## src/rtl/integer_digit_mux_driver.sv

```systemverilog
// Binary-to-BCD conversion with a sequential double-dabble engine,
// driving a multiplexed seven-segment display from a one-hot digit select.
module integer_digit_mux_driver #(
    parameter int N_DIGITS       = 3,
    parameter int VALUE_WIDTH    = 10,
    parameter int SEG_ACTIVE_LOW = 1,
    parameter int AN_ACTIVE_LOW  = 1,
    parameter int BLANK_LEADING  = 1
) (
    input  logic                   clk,
    input  logic                   rst_n,
    input  logic                   value_valid,
    input  logic [VALUE_WIDTH-1:0] value,
    output logic                   value_ready,
    input  logic [N_DIGITS-1:0]    digit_select,
    output logic [N_DIGITS-1:0]    anode,
    output logic [6:0]             segments,
    output logic                   overflow
);

    localparam int BCD_W = 4 * N_DIGITS;
    localparam int CNT_W = $clog2(VALUE_WIDTH + 1);
    localparam longint unsigned MAX_VAL = longint'(10) ** N_DIGITS - 1;
    localparam logic [6:0] SEG_OFF = (SEG_ACTIVE_LOW != 0) ? 7'h7F : 7'h00;
    localparam logic [N_DIGITS-1:0] AN_OFF =
        (AN_ACTIVE_LOW != 0) ? {N_DIGITS{1'b1}} : {N_DIGITS{1'b0}};

    typedef enum logic [1:0] {
        IDLE,
        SHIFT,
        LATCH
    } state_t;

    state_t                       state_q, state_d;
    logic [VALUE_WIDTH-1:0]       bin_q;
    logic [BCD_W-1:0]             bcd_q;
    logic [CNT_W-1:0]             cnt_q;
    logic                         ovf_pend_q;
    logic [N_DIGITS-1:0][3:0]     disp_q;
    logic [BCD_W-1:0]             bcd_adj;
    logic [BCD_W+VALUE_WIDTH-1:0] dd_shift;
    logic [N_DIGITS-1:0][6:0]     pattern;
    logic [6:0]                   sel_pat;
    logic                         sel_onehot;
    logic                         zero_run;

    function automatic logic [6:0] glyph(input logic [3:0] d);
        case (d)
            4'd0:    glyph = 7'h3F;
            4'd1:    glyph = 7'h06;
            4'd2:    glyph = 7'h5B;
            4'd3:    glyph = 7'h4F;
            4'd4:    glyph = 7'h66;
            4'd5:    glyph = 7'h6D;
            4'd6:    glyph = 7'h7D;
            4'd7:    glyph = 7'h07;
            4'd8:    glyph = 7'h7F;
            4'd9:    glyph = 7'h6F;
            default: glyph = 7'h00;
        endcase
    endfunction

    assign value_ready = (state_q == IDLE);

    // Double-dabble step: correct nibbles >= 5, then shift {bcd, bin} left
    always_comb begin
        bcd_adj = bcd_q;
        for (int i = 0; i < N_DIGITS; i++) begin
            if (bcd_q[4*i +: 4] >= 4'd5)
                bcd_adj[4*i +: 4] = bcd_q[4*i +: 4] + 4'd3;
        end
    end

    assign dd_shift = {bcd_adj, bin_q} << 1;

    always_comb begin
        state_d = state_q;
        unique case (state_q)
            IDLE:    if (value_valid) state_d = SHIFT;
            SHIFT:   if (cnt_q == CNT_W'(VALUE_WIDTH - 1)) state_d = LATCH;
            LATCH:   state_d = IDLE;
            default: state_d = IDLE;
        endcase
    end

    always_ff @(posedge clk or negedge rst_n) begin
        if (!rst_n) state_q <= IDLE;
        else        state_q <= state_d;
    end

    always_ff @(posedge clk or negedge rst_n) begin
        if (!rst_n) begin
            bin_q      <= '0;
            bcd_q      <= '0;
            cnt_q      <= '0;
            ovf_pend_q <= 1'b0;
            disp_q     <= '0;
            overflow   <= 1'b0;
        end else begin
            unique case (state_q)
                IDLE: begin
                    if (value_valid) begin
                        bin_q      <= value;
                        bcd_q      <= '0;
                        cnt_q      <= '0;
                        ovf_pend_q <= (64'(value) > MAX_VAL);
                    end
                end
                SHIFT: begin
                    {bcd_q, bin_q} <= dd_shift;
                    cnt_q          <= cnt_q + 1'b1;
                end
                LATCH: begin
                    disp_q   <= bcd_q;
                    overflow <= ovf_pend_q;
                end
                default: ;
            endcase
        end
    end

    // Walk from the top digit so zero_run means "this and all higher are 0"
    always_comb begin
        zero_run = 1'b1;
        pattern  = '0;
        for (int i = N_DIGITS - 1; i >= 0; i--) begin
            zero_run = zero_run && (disp_q[i] == 4'd0);
            if (overflow)
                pattern[i] = 7'h40;
            else if ((BLANK_LEADING != 0) && (i > 0) && zero_run)
                pattern[i] = 7'h00;
            else
                pattern[i] = glyph(disp_q[i]);
        end
    end

    always_comb begin
        sel_pat = '0;
        for (int i = 0; i < N_DIGITS; i++) begin
            if (digit_select[i]) sel_pat = sel_pat | pattern[i];
        end
    end

    assign sel_onehot = (digit_select != '0) &&
                        ((digit_select & (digit_select - 1'b1)) == '0);

    always_ff @(posedge clk or negedge rst_n) begin
        if (!rst_n) begin
            anode    <= AN_OFF;
            segments <= SEG_OFF;
        end else if (sel_onehot) begin
            anode    <= (AN_ACTIVE_LOW != 0) ? ~digit_select : digit_select;
            segments <= (SEG_ACTIVE_LOW != 0) ? ~sel_pat : sel_pat;
        end else begin
            anode    <= AN_OFF;
            segments <= SEG_OFF;
        end
    end

endmodule

```

## config.mk

```make
export PLATFORM = ihp-sg13g2
export DESIGN_NAME = integer_digit_mux_driver
export DESIGN_NICKNAME = d
export VERILOG_FILES = /design/src/rtl/integer_digit_mux_driver.sv
export SDC_FILE = /design/constraint.sdc
export NUM_CORES = 1
export LEC_CHECK = 0
export ABC_AREA = 1
export BUFFER_PORTS_ARGS = -buffer_cell sg13g2_buf_2
export CAP_MARGIN = 5
export CORE_ASPECT_RATIO = 1.2
export CORE_MARGIN = 18
export CORE_UTILIZATION = 50
export DETAILED_ROUTE_END_ITERATION = 12
export PLACE_DENSITY_LB_ADDON = 0.15
export SKIP_LAST_GASP = 1
export SYNTH_ARGS = -nofsm -noshare
export SYNTH_HDL_FRONTEND = slang
export SYNTH_SLANG_ARGS = --single-unit
```

## constraint.sdc

```tcl
create_clock -name clk -period 0.85 [get_ports clk]
set_input_delay 0.17 -clock clk [delete_from_list [all_inputs] [get_ports clk]]
set_output_delay 0.17 -clock clk [all_outputs]
set_load 0.01 [all_outputs]
```

; ---- Word-level counts from Yosys, hierarchy flattened
; Memory sizes are Yosys's and may differ from the RTL's.
; Cells that the tools add are included.
[classes]
add_sub_neg = 5
multipliers = 0
n_div = 0
order_cmp = 4
n_eq_ne = 5
shifts = 0
n_mux = 22
bitwise = 5
n_reduce_logical = 11
[op_table]
columns = op, n
row1 = 7-bit 2-to-1 mux, 9
row2 = 12-bit one-hot mux with 2 select lines, 1
row3 = 10-bit one-hot mux with 2 select lines, 1
row4 = 7-bit OR, 2
row5 = 4-bit by 3-bit greater-or-equal comparator with 1-bit output (second input constant), 3
row6 = 12-bit 2-to-1 mux, 1
row7 = 4-bit 2-to-1 mux, 3
row8 = 10-bit > comparator (second input constant), 1
row9 = 10-bit 2-to-1 mux, 1
row10 = 4-bit by 2-bit adder with 4-bit output (second input constant), 2
row11 = 4-bit zero test, 2
row12 = 4-bit one-hot mux with 2 select lines, 1
row13 = 7-bit NOT, 1
row14 = 3-bit 2-to-1 mux, 2
row15 = 2-bit AND reduction, 3
row16 = 4-bit by 1-bit adder with 4-bit output (second input constant), 1
row17 = 4-bit equality test (second input constant), 1
row18 = 2-bit 2-to-1 mux, 2
row19 = 2-bit != test (second input constant), 2
row20 = 2-bit one-hot mux with 2 select lines, 1
row21 = 3-bit by 2-bit adder with 3-bit output (second input constant), 1
row22 = 3-bit AND, 1
row23 = 3-bit zero test, 1
row24 = 3-bit NOT, 1
row25 = other kinds (7), 8
[totals]
ff_bits = 52
latch_bits = 0
mem_bits_rw = 0
rom_bits = 336
out_inout_bits = 12
word_cells = 66
n_memories = 3
[mem_list]
columns = memory, depth, width, rd, rd_ports_with_merged_regs, wr, line_no
row1 = (no name shown), 16, 7, 1, 0, 0, 48  ; case (d)
row2 = (no name shown), 16, 7, 1, 0, 0, 48
row3 = (no name shown), 16, 7, 1, 0, 0, 48

; ---- Longest topological paths before layout
; Gate-level depths: netlist of run 1.
[logic_depth]
depth_word = 10
mapped_depth = 10

; ---- Least setup slack after synthesis of run 1
; Ideal clock, no wire load.
[synth_timing]
path_kind = reg-to-reg
start = reg disp_q[6] in the netlist's numbering
end = reg segments[3]
arrival_ps = 705
required_time_ps = 730
slack_ps = 26
path_stages_with_launch = 9
path_buffers = 0
synth_period_minus_slack_ps = 824
cell_sequence = dfrbpq_1 -> inv_1 -> a21oi_1 -> nand2_1 -> nand2_1 -> nand3_1 -> nand2_1 -> nor2b_1 -> nor2b_1
[synth_between]
elab_chain_len = 10
[synth_rtl]
columns = element, line_no
row1 = from (decl), 39  ; logic [N_DIGITS-1:0][3:0] disp_q;
row2 = from (signal assigned), 114  ; disp_q <= bcd_q;
row3 = branches (longest 2 deep; another with memory 16 x 7 bit), -
row4 = 7-bit 2-to-1 mux (*), 130  ; else if ((BLANK_LEADING != 0) && (i > 0) && zero_run)
row5 = 7-bit 2-to-1 mux (*), 128  ; if (overflow)
row6 = 7-bit OR (*), 140  ; if (digit_select[i]) sel_pat = sel_pat | pattern[i];
row7 = 7-bit 2-to-1 mux (*), 140
row8 = 7-bit OR, 140
row9 = 7-bit 2-to-1 mux (*), 140
row10 = 7-bit NOT (*), 153  ; segments <= (SEG_ACTIVE_LOW != 0) ? ~sel_pat : sel_pat;
row11 = 7-bit 2-to-1 mux (*), 151  ; end else if (sel_onehot) begin
row12 = to (signal assigned), 153
row13 = to (decl), 17  ; output logic [6:0] segments,
; Mark *: on every way between the ends.
; A chain may end at the register's enable or synchronous reset.

; ---- Worst setup path after layout of run 1
[layout_timing]
start = reg disp_q[5] in the netlist's numbering
end = reg segments[6]
; The elaborated chain is that of the path after synthesis.

==> results of run 1 <==
## cells by family after synthesis
group                  count (synthesis)  share of synthesized area [%]
flip-flops                            52                           51.5
XOR/XNOR                               1                          0.294
AND/OR/NAND/NOR                      135                           21.6
AO/OA/AOI/OAI                         92                           17.8
buffers and inverters                 69                           8.81
## layer usage
layer | part of all wire (%) | routed length [um] | GRT usage (%) | up-vias
Metal1 | - | - | - | 1413
Metal2 | 60 | 5130 | 19.2 | 1095
Metal3 | 37 | 3180 | 9.18 | 51
Metal4 | 3.6 | 313 | 0 | 0
Metal5 | 0 | 0 | 0 | -
## Yosys cell counts (all sizes together)
| library cell | n | area (um^2) |
|---|---|---|
| buf | 8 | 94.3 |
| nand2b | 5 | 45.4 |
| nor2b | 3 | 27.2 |
| nor3 | 7 | 63.5 |
| xnor2 | 1 | 14.5 |
| a22oi | 15 | 163 |
| nor2 | 25 | 192 |
| dfrbpq | 52 | 2550 |
| and2 | 3 | 27.2 |
| nand3 | 20 | 181 |
| nand2 | 72 | 530 |
| o21ai | 56 | 508 |
| a21o | 3 | 38.1 |
| a21oi | 18 | 169 |
| inv | 61 | 341 |
## worst reg2reg max path: stages, from the launching register on
cell and delay, ns:
dfrbpq_2 0.22, buf_1 0.10, a21oi_2 0.07, o21ai_1 0.16
nand2_1 0.08, a22oi_1 0.09, nand2_1 0.05
## final cells by class
type,count,area [um^2]
Clock buffer,9,131
Clock inverter,4,21.8
Fill cell,512,3270
Inverter,61,350
Multi-Input combinational cell,228,2080
Sequential cell,52,2570
Timing Repair Buffer,115,1130
## flip-flops by register name, indices dropped and copies added (netlist names)
| signal | count |
|---|---|
| bcd_q | 12 |
| disp_q | 12 |
| bin_q | 10 |
| segments | 7 |
| cnt_q | 4 |
| anode | 3 |
| state_q | 2 |
| overflow | 1 |
| ovf_pend_q | 1 |
## repair_timing
item                                    in CTS  in global routing
endpoints found under the setup margin      17                 45
gates resized for setup                     17                 53
setup buffers                                3                 13
pin swaps                                    5                 32
gates cloned                                 0                  0
## report_power, final
part           total [mW]  switching (mW)  internal (mW)
Combinational        3.95            2.16           1.79
Sequential           5.04           0.397           4.64
Clock               0.922           0.517          0.405
## stage by stage
step           worst slack, ns  TNS, ns  hold slack [ns]
3_3_place_gp           -0.0218  -0.0691            0.275
5_1_grt                 -0.137    -1.95           0.0957
6_report               -0.0279   -0.190            0.112
3_5_place_dp           -0.0499   -0.222            0.280
2_1_floorplan           0.0259        0            0.236
4_1_cts                -0.0209  -0.0756           0.0982
## how the worst min path moves through the flow
stage                    start       end  slack, ns  depth (start not counted)
6_report              value[0]  bin_q[0]       0.11                          3
5_1_grt               value[0]  bin_q[0]        0.1                          3
4_1_cts               value[0]  bin_q[0]        0.1                          3
3_5_place_dp          bin_q[9]  bcd_q[0]       0.28                          2
3_3_place_gp          bin_q[9]  bcd_q[0]       0.28                          2
2_1_floorplan  digit_select[1]  anode[2]       0.24                          1
==> summary.md, run 1 <==
| Metric | Value |
|---|---|
| HP Class | in -> reg |
| Reg2reg end | segments[6] |
| Worst-Margin Slew | 0.207 ns |
| Worst Setup SP | disp_q[5] |
| First DRT Iteration DRCs | 129 |
| Number of buffers created by CTS | 9 |
| CP bufs+invs | 1 |
| Overall power | 9.91 mW |
| Unrepaired setup endpoints after global routing | yes |
| Area Overhead vs Synth | 27.1% |
| Die Height | 145 um |
| Crit path to | segments[6] |
| Mapped Cells | approximately 350 |
| Max_slew headroom | 91.7% |
| Peak VDD IR | around 0.018 V |
| Synth warn | 1 |
| Cell mode on critical path | nand2_1 |
| Pin count of the biggest net entering global routing | 9 |
| Routed WL | approximately 8600 um |
| Die area | about 18000 um^2 |
| Crit-path slowest cell | dfrbpq_2 |
| Port bufs | 27 |
| Utilization after layout | 65.8% |
| Share of cells above drive strength 1 | roughly a quarter |
| Hold buffer count at CTS | 0 |
| Setup CP Type | reg -> reg |
| Mapped Area | 4940 um^2 |
| Initial antenna violation count | 0 |
| CP delay by family, top | compound AO/OA/AOI/OAI gates |
| Reg2reg setup slack | -0.03 ns |
| Critical Path Source Type | flop |
| N_taps | 0 |
| DIE WIDTH | 127 um |
| Synthesized flop and latch total | 52 |
| Clk pin slew, worst setup/hold paths | roughly 0.050 ns |
| Critical path arrival | 0.99 ns |
| WL/cell | 18.4 um |
| Clk sink count | 52 |
| Most frequent cells in the layout | 61 x buf_1, 59 x inv_1, 56 x o21ai_1, 55 x nand2_1 |
| HPWL Detailed | 6560 um |
| Fin cells | 469 |
| Count of pins over their slew limit | 0 |
| Max H-tree Level | 3 |
| Fin area | 6280 um^2 |
| F_max | approximately 1100 MHz |
| CP Cell Sequence | buf_1, a21oi_2, o21ai_1, nand2_1, a22oi_1, nand2_1 |
| Lkg Pwr | 238 nW |
| Final setup fails | 14 |
| Failing checks | setup timing |
| First-pass GRT wire length | around 14000 um |
| Final Cycle Share | 103% |
| Area after DPL | 5710 um^2 |
| Ant. Diodes | 0 |
| # nets final | 483 |
| CTS tree | built |
| Final Hold Viols | 0 |
| Sequential share of the synthesized area | 51.5% |
| Max clock buf depth | 2 |
| Vias in the first global route | 2513 |
| GRT Resource Usage Total | 6.81% |
| Antenna viol nets, final | 0 |
| Net count after synthesis | between 300 and 400 |
| Minimum clock period | between 0.8 and 0.9 ns |
| Reg2Reg Depth | 6 |
| Worst path depth | 6 |
| Initial core utilization | 51.7% |
| R2R Path Start | disp_q[5] |
| Row Count | 28 |
| MaxCap Viol Count | 0 |
| Average size of a mapped cell | 14.2 um^2 |
| Later-pin clock latency in the skew report | about 0.23 ns |
| Netlist cell types | 23 |
| Cell Count Post-Placement | 441 |
| CP max FO | 6 |
| PD cells | 1580 nW/um^2 |
| First drt pass iteration count | 4 |
| Critical path required time | 0.97 ns |
| Gpl congestion | 0.469 |
| Status | finished with violations |
| Setup WS post-layout | -0.0279 ns |
| I/O pin count | 28 |
| Max-fanout violation count | 0 |
| Core box area | 9550 um^2 |
| CP peak stage delay | 0.22 ns |
| Vias per cell | 5.46 |
| Final Skew | 0.00259 ns |
| DRC | 0 |
| DR vias | 2559 |
| Grt total ovfl | 0 |
| Commonest non-fill, non-tap cell in the layout | buf_1 |
| CP endpoint kind | flop |
| Root Buffer | buf_4 |
(Power assumes the default switching activity.)
==> run 2, diff against run 1 <==
--- a/config.mk
+++ b/config.mk
@@ -6,12 +6,12 @@
 export NUM_CORES = 1
 export LEC_CHECK = 0
 export ABC_AREA = 1
-export BUFFER_PORTS_ARGS = -buffer_cell sg13g2_buf_2
 export CAP_MARGIN = 5
 export CORE_ASPECT_RATIO = 1.2
-export CORE_MARGIN = 18
+export CORE_MARGIN = 20
 export CORE_UTILIZATION = 50
 export DETAILED_ROUTE_END_ITERATION = 12
+export DONT_BUFFER_PORTS = 1
 export PLACE_DENSITY_LB_ADDON = 0.15
 export SKIP_LAST_GASP = 1
 export SYNTH_ARGS = -nofsm -noshare
==> summary.md, run 2 (synthesis gave the netlist of run 1 again) <==
| Metric | Value |
|---|---|
| Status | finished with violations (unchanged) |
| Failing checks | setup timing (unchanged) |
| Area occupied by multi-input gates | 2060 um^2 (was 2080 um^2) |
| Pin count of the biggest net entering global routing | 53 (was 9) |
| Max clock buf depth | 2 (unchanged) |
| First-pass GRT wire length | 13600 um (was 14300 um) |
| Number of buffers created by CTS | 9 (unchanged) |
| Crit-path slowest cell | dfrbpq_2 (unchanged) |
| Count of pins over their slew limit | 0 (unchanged) |
| Critical path required time | 0.97 ns (about the same) |
| Seq. cell area | 2570 um^2 (about the same) |
| Worst-Margin Slew | 0.197 ns (was 0.207 ns) |
| Clk pin slew, worst setup/hold paths | 0.05 ns (about the same) |
| MaxCap Viol Count | 0 (unchanged) |
| Max-fanout violation count | 0 (unchanged) |
| Vias in the first global route | 2368 (was 2513) |
| Gpl congestion | 0.521 (was 0.469) |
| Most frequent cells in the layout | 58 x buf_1, 57 x inv_1, 56 x o21ai_1, 55 x nand2_1, 42 x dfrbpq_1 (was 61 x buf_1, 59 x inv_1, 56 x o21ai_1, 55 x nand2_1) |
| Final setup fails | 6 (was 14) |
| Die area | 19500 um^2 (was 18400 um^2) |
| Setup WS post-layout | -0.0527 ns (was -0.0279 ns) |
| Top routing layer in use | Metal4 (unchanged) |
| Unrepaired setup endpoints after global routing | yes (unchanged) |
| DR vias | 2501 (was 2559) |
| CTS tree | built (unchanged) |
| Share of cells above drive strength 1 | 17.9% (was 24.9%) |
| Final Skew | 0.00376 ns (was 0.00259 ns) |
| Final Cycle Share | 106% (was 103%) |
| Lkg Pwr | 257 nW (was 238 nW) |
| Antenna viol nets, final | 0 (unchanged) |
| I/O pin count | 28 (unchanged) |
| Cell Count Post-Placement | 393 (was 441) |
| HP Class | in -> async (was in -> reg) |
| GRT Resource Usage Total | 6.17% (was 6.81%) |
| DIE WIDTH | 131 um (was 127 um) |
| CP peak stage delay | 0.21 ns (was 0.22 ns) |
| Ant. Diodes | 0 (unchanged) |
| Fin cells | 435 (was 469) |
| Commonest non-fill, non-tap cell in the layout | buf_1 (unchanged) |
| CP max FO | 5 (was 6) |
| Core box area | 9550 um^2 (unchanged) |
| Later-pin clock latency in the skew report | 0.23 ns (about the same) |
| Root Buffer | buf_4 (unchanged) |
| Routed WL | 8520 um (was 8620 um) |
| Setup CP Type | reg -> reg (unchanged) |
| DRC | 0 (unchanged) |
| WL Metal3 | 3440 um (was 3180 um) |
| Fill cells | 509 (was 512) |
| Area Overhead vs Synth | 20.7% (was 27.1%) |
| Initial antenna violation count | 0 (unchanged) |
| WL Metal4 | 393 um (was 313 um) |
| Utilization after layout | 62.5% (was 65.8%) |
| CP Cell Sequence | buf_1, inv_1, o21ai_1, o21ai_1, nand2_1, a22oi_1, nand2_1 (was buf_1, a21oi_2, o21ai_1, nand2_1, a22oi_1, nand2_1) |
| Port bufs | 0 (was 27) |
| Grt total ovfl | 0 (unchanged) |
| WL Metal2 | 4680 um (was 5130 um) |
| Peak VDD IR | 0.0161 V (was 0.0176 V) |
| Die Height | 149 um (was 145 um) |
| Max_slew headroom | 92.1% (was 91.7%) |
| Row Count | 28 (unchanged) |
| Initial core utilization | 51.7% (unchanged) |
| WL/cell | 19.6 um (was 18.4 um) |
| Critical path arrival | 1.02 ns (was 0.99 ns) |
| N_taps | 0 (unchanged) |
| Final Hold Viols | 0 (unchanged) |
| Minimum clock period | 0.903 ns (was 0.878 ns) |
| Max H-tree Level | 3 (unchanged) |
| Biggest regs | bcd_q x12, disp_q x12, bin_q x10 (unchanged) |
| Clk sink count | 52 (unchanged) |
| F_max | 1110 MHz (was 1140 MHz) |
| HPWL Detailed | 6010 um (was 6560 um) |
| First DRT Iteration DRCs | 118 (was 129) |
| PD cells | 1650 nW/um^2 (was 1580 nW/um^2) |
| CP endpoint kind | flop (unchanged) |
| First drt pass iteration count | 4 (unchanged) |
| Critical Path Source Type | flop (unchanged) |
| Vias per cell | 5.75 (was 5.46) |
| # nets final | 449 (was 483) |
[run 2: cell types whose count changed in the layout (fill, tap and decap cells not counted), moves of 2 or more]
cell and delta:
buf_8 -2, buf_1 -3, dfrbpq_2 -2, nor3_1 +2, nor3_2 -2, buf_2 -34
dfrbpq_1 +2, inv_1 -2, dlygate4sd3_1 +4
[run 2: per-stage QoR]
| step | instance area [um^2] | TNS [ns] | hold WS (ns) | power [mW] | worst slack [ns] |
|---|---|---|---|---|---|
| floorplan | 4940 | 0 | 0.236 | 7.13 | 0.0259 |
| global placement | 5310 | -0.356 | 0.241 | 8.12 | -0.103 |
| detailed placement | 5310 | -0.424 | 0.242 | 8.16 | -0.106 |
| CTS | 5610 | -0.113 | 0.0256 | 9.22 | -0.0329 |
| global route | 5970 | -1.15 | 0.0126 | 10.5 | -0.102 |
| finish | 5970 | -0.156 | 0.0331 | 9.82 | -0.0527 |
[run 2: worst max-delay path: cells and delay by family (launching register included)]
family	cells	cell delay, ns
AOI/OAI and AO/OA	3	0.31
buffers and inverters	2	0.11
DFF	1	0.21
and+or+nand+nor	2	0.15
[run 2: cell type report]
class                      count  area share [%]
timing repair buffer          81            13.9
sequential                    52            43.0
clock inverter                 4           0.365
clock buffer                   9            2.19
inverter                      61            5.99
multi-input combinational    228            34.5
[run 2: worst paths after layout]
kind	endpoint	startpoint	slack, ns	cells after the start
worst min register to register	cnt_q[3]	cnt_q[3]	0.29	1
max in group asynchronous	bin_q[9]	rst_n	0.78	0
worst max-delay path	segments[6]	disp_q[5]	-0.05	7
worst min-delay path	disp_q[7]	rst_n	0.03	0
worst max register to register	segments[6]	disp_q[5]	-0.05	7
min in group clk	bin_q[0]	value[0]	0.04	2
[run 2: what timing repair did]
item	4_1_cts	5_1_grt
pin swaps	5	29
setup endpoints to repair	9	32
resized for setup	14	43
cloned	0	0
hold endpoints to repair	3	0
hold buffers	4	0
setup buffers	7	21
[run 2: report_power, final]
group / switching [mW] / internal [mW]
logic: 2.10 / 1.77
clock network: 0.534 / 0.405
registers: 0.382 / 4.63
total: 3.02 / 6.80
[run 2: per-layer routing]
metal,vias to the layer above,track usage [%]
Metal3,53,8.65
Metal5,-,0
Metal2,1102,17.3
Metal1,1346,-
Metal4,0,0
==> run 3, diff against run 2 <==
--- a/config.mk
+++ b/config.mk
@@ -13,6 +13,7 @@
 export DETAILED_ROUTE_END_ITERATION = 12
 export DONT_BUFFER_PORTS = 1
 export PLACE_DENSITY_LB_ADDON = 0.15
+export REMOVE_ABC_BUFFERS = 1
 export SKIP_LAST_GASP = 1
 export SYNTH_ARGS = -nofsm -noshare
 export SYNTH_HDL_FRONTEND = slang
==> summary.md, run 3 (synthesis gave the netlist of run 1 again) <==
| Metric | Value |
|---|---|
| Initial core utilization | 51.7% (unchanged) |
| Port bufs | 0 (unchanged) |
| Max H-tree Level | 3 (unchanged) |
| Worst-Margin Slew | 0.195 ns (was 0.197 ns) |
| CP bufs+invs | 2 (unchanged) |
| Worst path depth | 7 (unchanged) |
| Die Height | 149 um (unchanged) |
| GRT Resource Usage Total | 6.29% (was 6.17%) |
| DIE WIDTH | 131 um (unchanged) |
| Sum Neg Setup Slack | -0.338 ns (was -0.156 ns) |
| Row Count | 28 (unchanged) |
| Commonest non-fill, non-tap cell in the layout | nand2_1 (was buf_1) |
| Core box area | 9550 um^2 (unchanged) |
| Final setup fails | 6 (unchanged) |
| Max-fanout violation count | 0 (unchanged) |
| Pin count of the biggest net entering global routing | 53 (unchanged) |
| Critical path arrival | 1.07 ns (was 1.02 ns) |
| First drt pass iteration count | 4 (unchanged) |
| DRC | 0 (unchanged) |
| I/O pin count | 28 (unchanged) |
| Status | finished with violations (unchanged) |
| Die area | 19500 um^2 (unchanged) |
| Later-pin clock latency in the skew report | 0.24 ns (was 0.23 ns) |
| Peak VDD IR | 0.0201 V (was 0.0161 V) |
| Number of buffers created by CTS | 9 (unchanged) |
| Count of pins over their slew limit | 0 (unchanged) |
| Critical Path Source Type | flop (unchanged) |
| Most frequent cells in the layout | 63 x nand2_1, 57 x inv_1, 56 x o21ai_1, 51 x buf_1, 43 x dfrbpq_1 (was 58 x buf_1, 57 x inv_1, 56 x o21ai_1, 55 x nand2_1, 42 x dfrbpq_1) |
| CP peak stage delay | 0.21 ns (about the same) |
| CP max FO | 3 (was 5) |
| First DRT Iteration DRCs | 130 (was 118) |
| CP delay by family, top | compound AO/OA/AOI/OAI gates (unchanged) |
| Final Hold Viols | 0 (unchanged) |
| PD cells | 1650 nW/um^2 (about the same) |
| CP endpoint kind | flop (unchanged) |
| Root Buffer | buf_4 (unchanged) |
| WL/cell | 20.8 um (was 19.6 um) |
| N_taps | 0 (unchanged) |
| Initial antenna violation count | 0 (unchanged) |
| Gpl congestion | 0.524 (was 0.521) |
| F_max | 1050 MHz (was 1110 MHz) |
| CTS tree | built (unchanged) |
| Failing checks | setup timing (unchanged) |
| Lkg Pwr | 259 nW (was 257 nW) |
| Critical path required time | 0.97 ns (about the same) |
| # nets final | 445 (was 449) |
| Clk pin slew, worst setup/hold paths | 0.05 ns (about the same) |
| Vias in the first global route | 2312 (was 2368) |
| HP Class | in -> async (unchanged) |
| DR vias | 2513 (was 2501) |
| Reg2Reg Depth | 7 (unchanged) |
| Minimum clock period | 0.951 ns (was 0.903 ns) |
| Setup CP Type | reg -> reg (unchanged) |
| Antenna viol nets, final | 0 (unchanged) |
| Unrepaired setup endpoints after global routing | yes (unchanged) |
| Fill cells | 537 (was 509) |
| Routed WL | 8960 um (was 8520 um) |
| HPWL Detailed | 6250 um (was 6010 um) |
| Final Cycle Share | 112% (was 106%) |
| Max clock buf depth | 2 (unchanged) |
| Setup WS post-layout | -0.101 ns (was -0.0527 ns) |
| Crit-path slowest cell | dfrbpq_2 (unchanged) |
| Ant. Diodes | 0 (unchanged) |
| Share of cells above drive strength 1 | 17.2% (was 17.9%) |
| Clk sink count | 52 (unchanged) |
| Grt total ovfl | 0 (unchanged) |
| First-pass GRT wire length | 13800 um (was 13600 um) |
| Final Skew | 0.00684 ns (was 0.00376 ns) |
| Vias per cell | 5.83 (was 5.75) |
| Area Overhead vs Synth | 18.6% (was 20.7%) |
| Max_slew headroom | 92.2% (was 92.1%) |
| MaxCap Viol Count | 0 (unchanged) |
| Pre-CTS setup slack | -0.138 ns (was -0.106 ns) |
| CP Cell Sequence | buf_8, inv_4, o21ai_1, o21ai_1, nand2_1, a22oi_1, nand2_1 (was buf_1, inv_1, o21ai_1, o21ai_1, nand2_1, a22oi_1, nand2_1) |
| Biggest regs | bcd_q x12, disp_q x12, bin_q x10 (unchanged) |
-- run 3: worst paths after layout --
check                                from     endpoint  slack [ns]
max in group asynchronous           rst_n    disp_q[2]        0.78
worst max-delay path            disp_q[5]  segments[6]       -0.10
worst max register to register  disp_q[5]  segments[6]       -0.10
worst min-delay path                rst_n     bin_q[0]        0.03
min in group clk                 value[0]     bin_q[0]        0.04
worst min register to register   cnt_q[3]     cnt_q[3]        0.29
-- run 3: timing repair --
item	CTS	global route
endpoints found under the setup margin	10	30
hold endpoints to repair	3	1
hold buffers	3	1
setup buffers	8	13
gates resized for setup	12	41
pin swaps	10	30
-- run 3: cell type report --
type	instances	area [um^2]	area share (%)
sequential	52	2560	43.7
inverter	61	361	6.16
multi-input combinational	228	2040	34.9
timing repair buffer	77	738	12.6
clock inverter	4	21.8	0.372
clock buffer	9	131	2.23
-- run 3: power breakdown --
part / switching (mW) / internal [mW]
clock: 0.529 / 0.404
combinational: 2.12 / 1.63
sequential: 0.384 / 4.63
total: 3.03 / 6.66
-- run 3: layer usage --
| metal | vias up | track usage (%) | wire length (um) |
|---|---|---|---|
| Metal5 | - | 0 | 0 |
| Metal4 | 0 | 0 | 337 |
| Metal3 | 46 | 8.20 | 3410 |
| Metal2 | 1130 | 18.5 | 5210 |
| Metal1 | 1337 | - | - |
-- run 3: metrics by stage --
step	total power [mW]	cells	hold WS (ns)	utilization, %	instance area, um^2
2_1_floorplan	7.05	341	0.236	-	4850
3_3_place_gp	8.09	393	0.242	55.3	5280
3_5_place_dp	8.16	393	0.246	55.3	5280
4_1_cts	9.25	417	0.00475	58.5	5580
5_1_grt	10.3	431	0.0123	61.4	5860
6_report	9.69	431	0.0310	61.4	5860
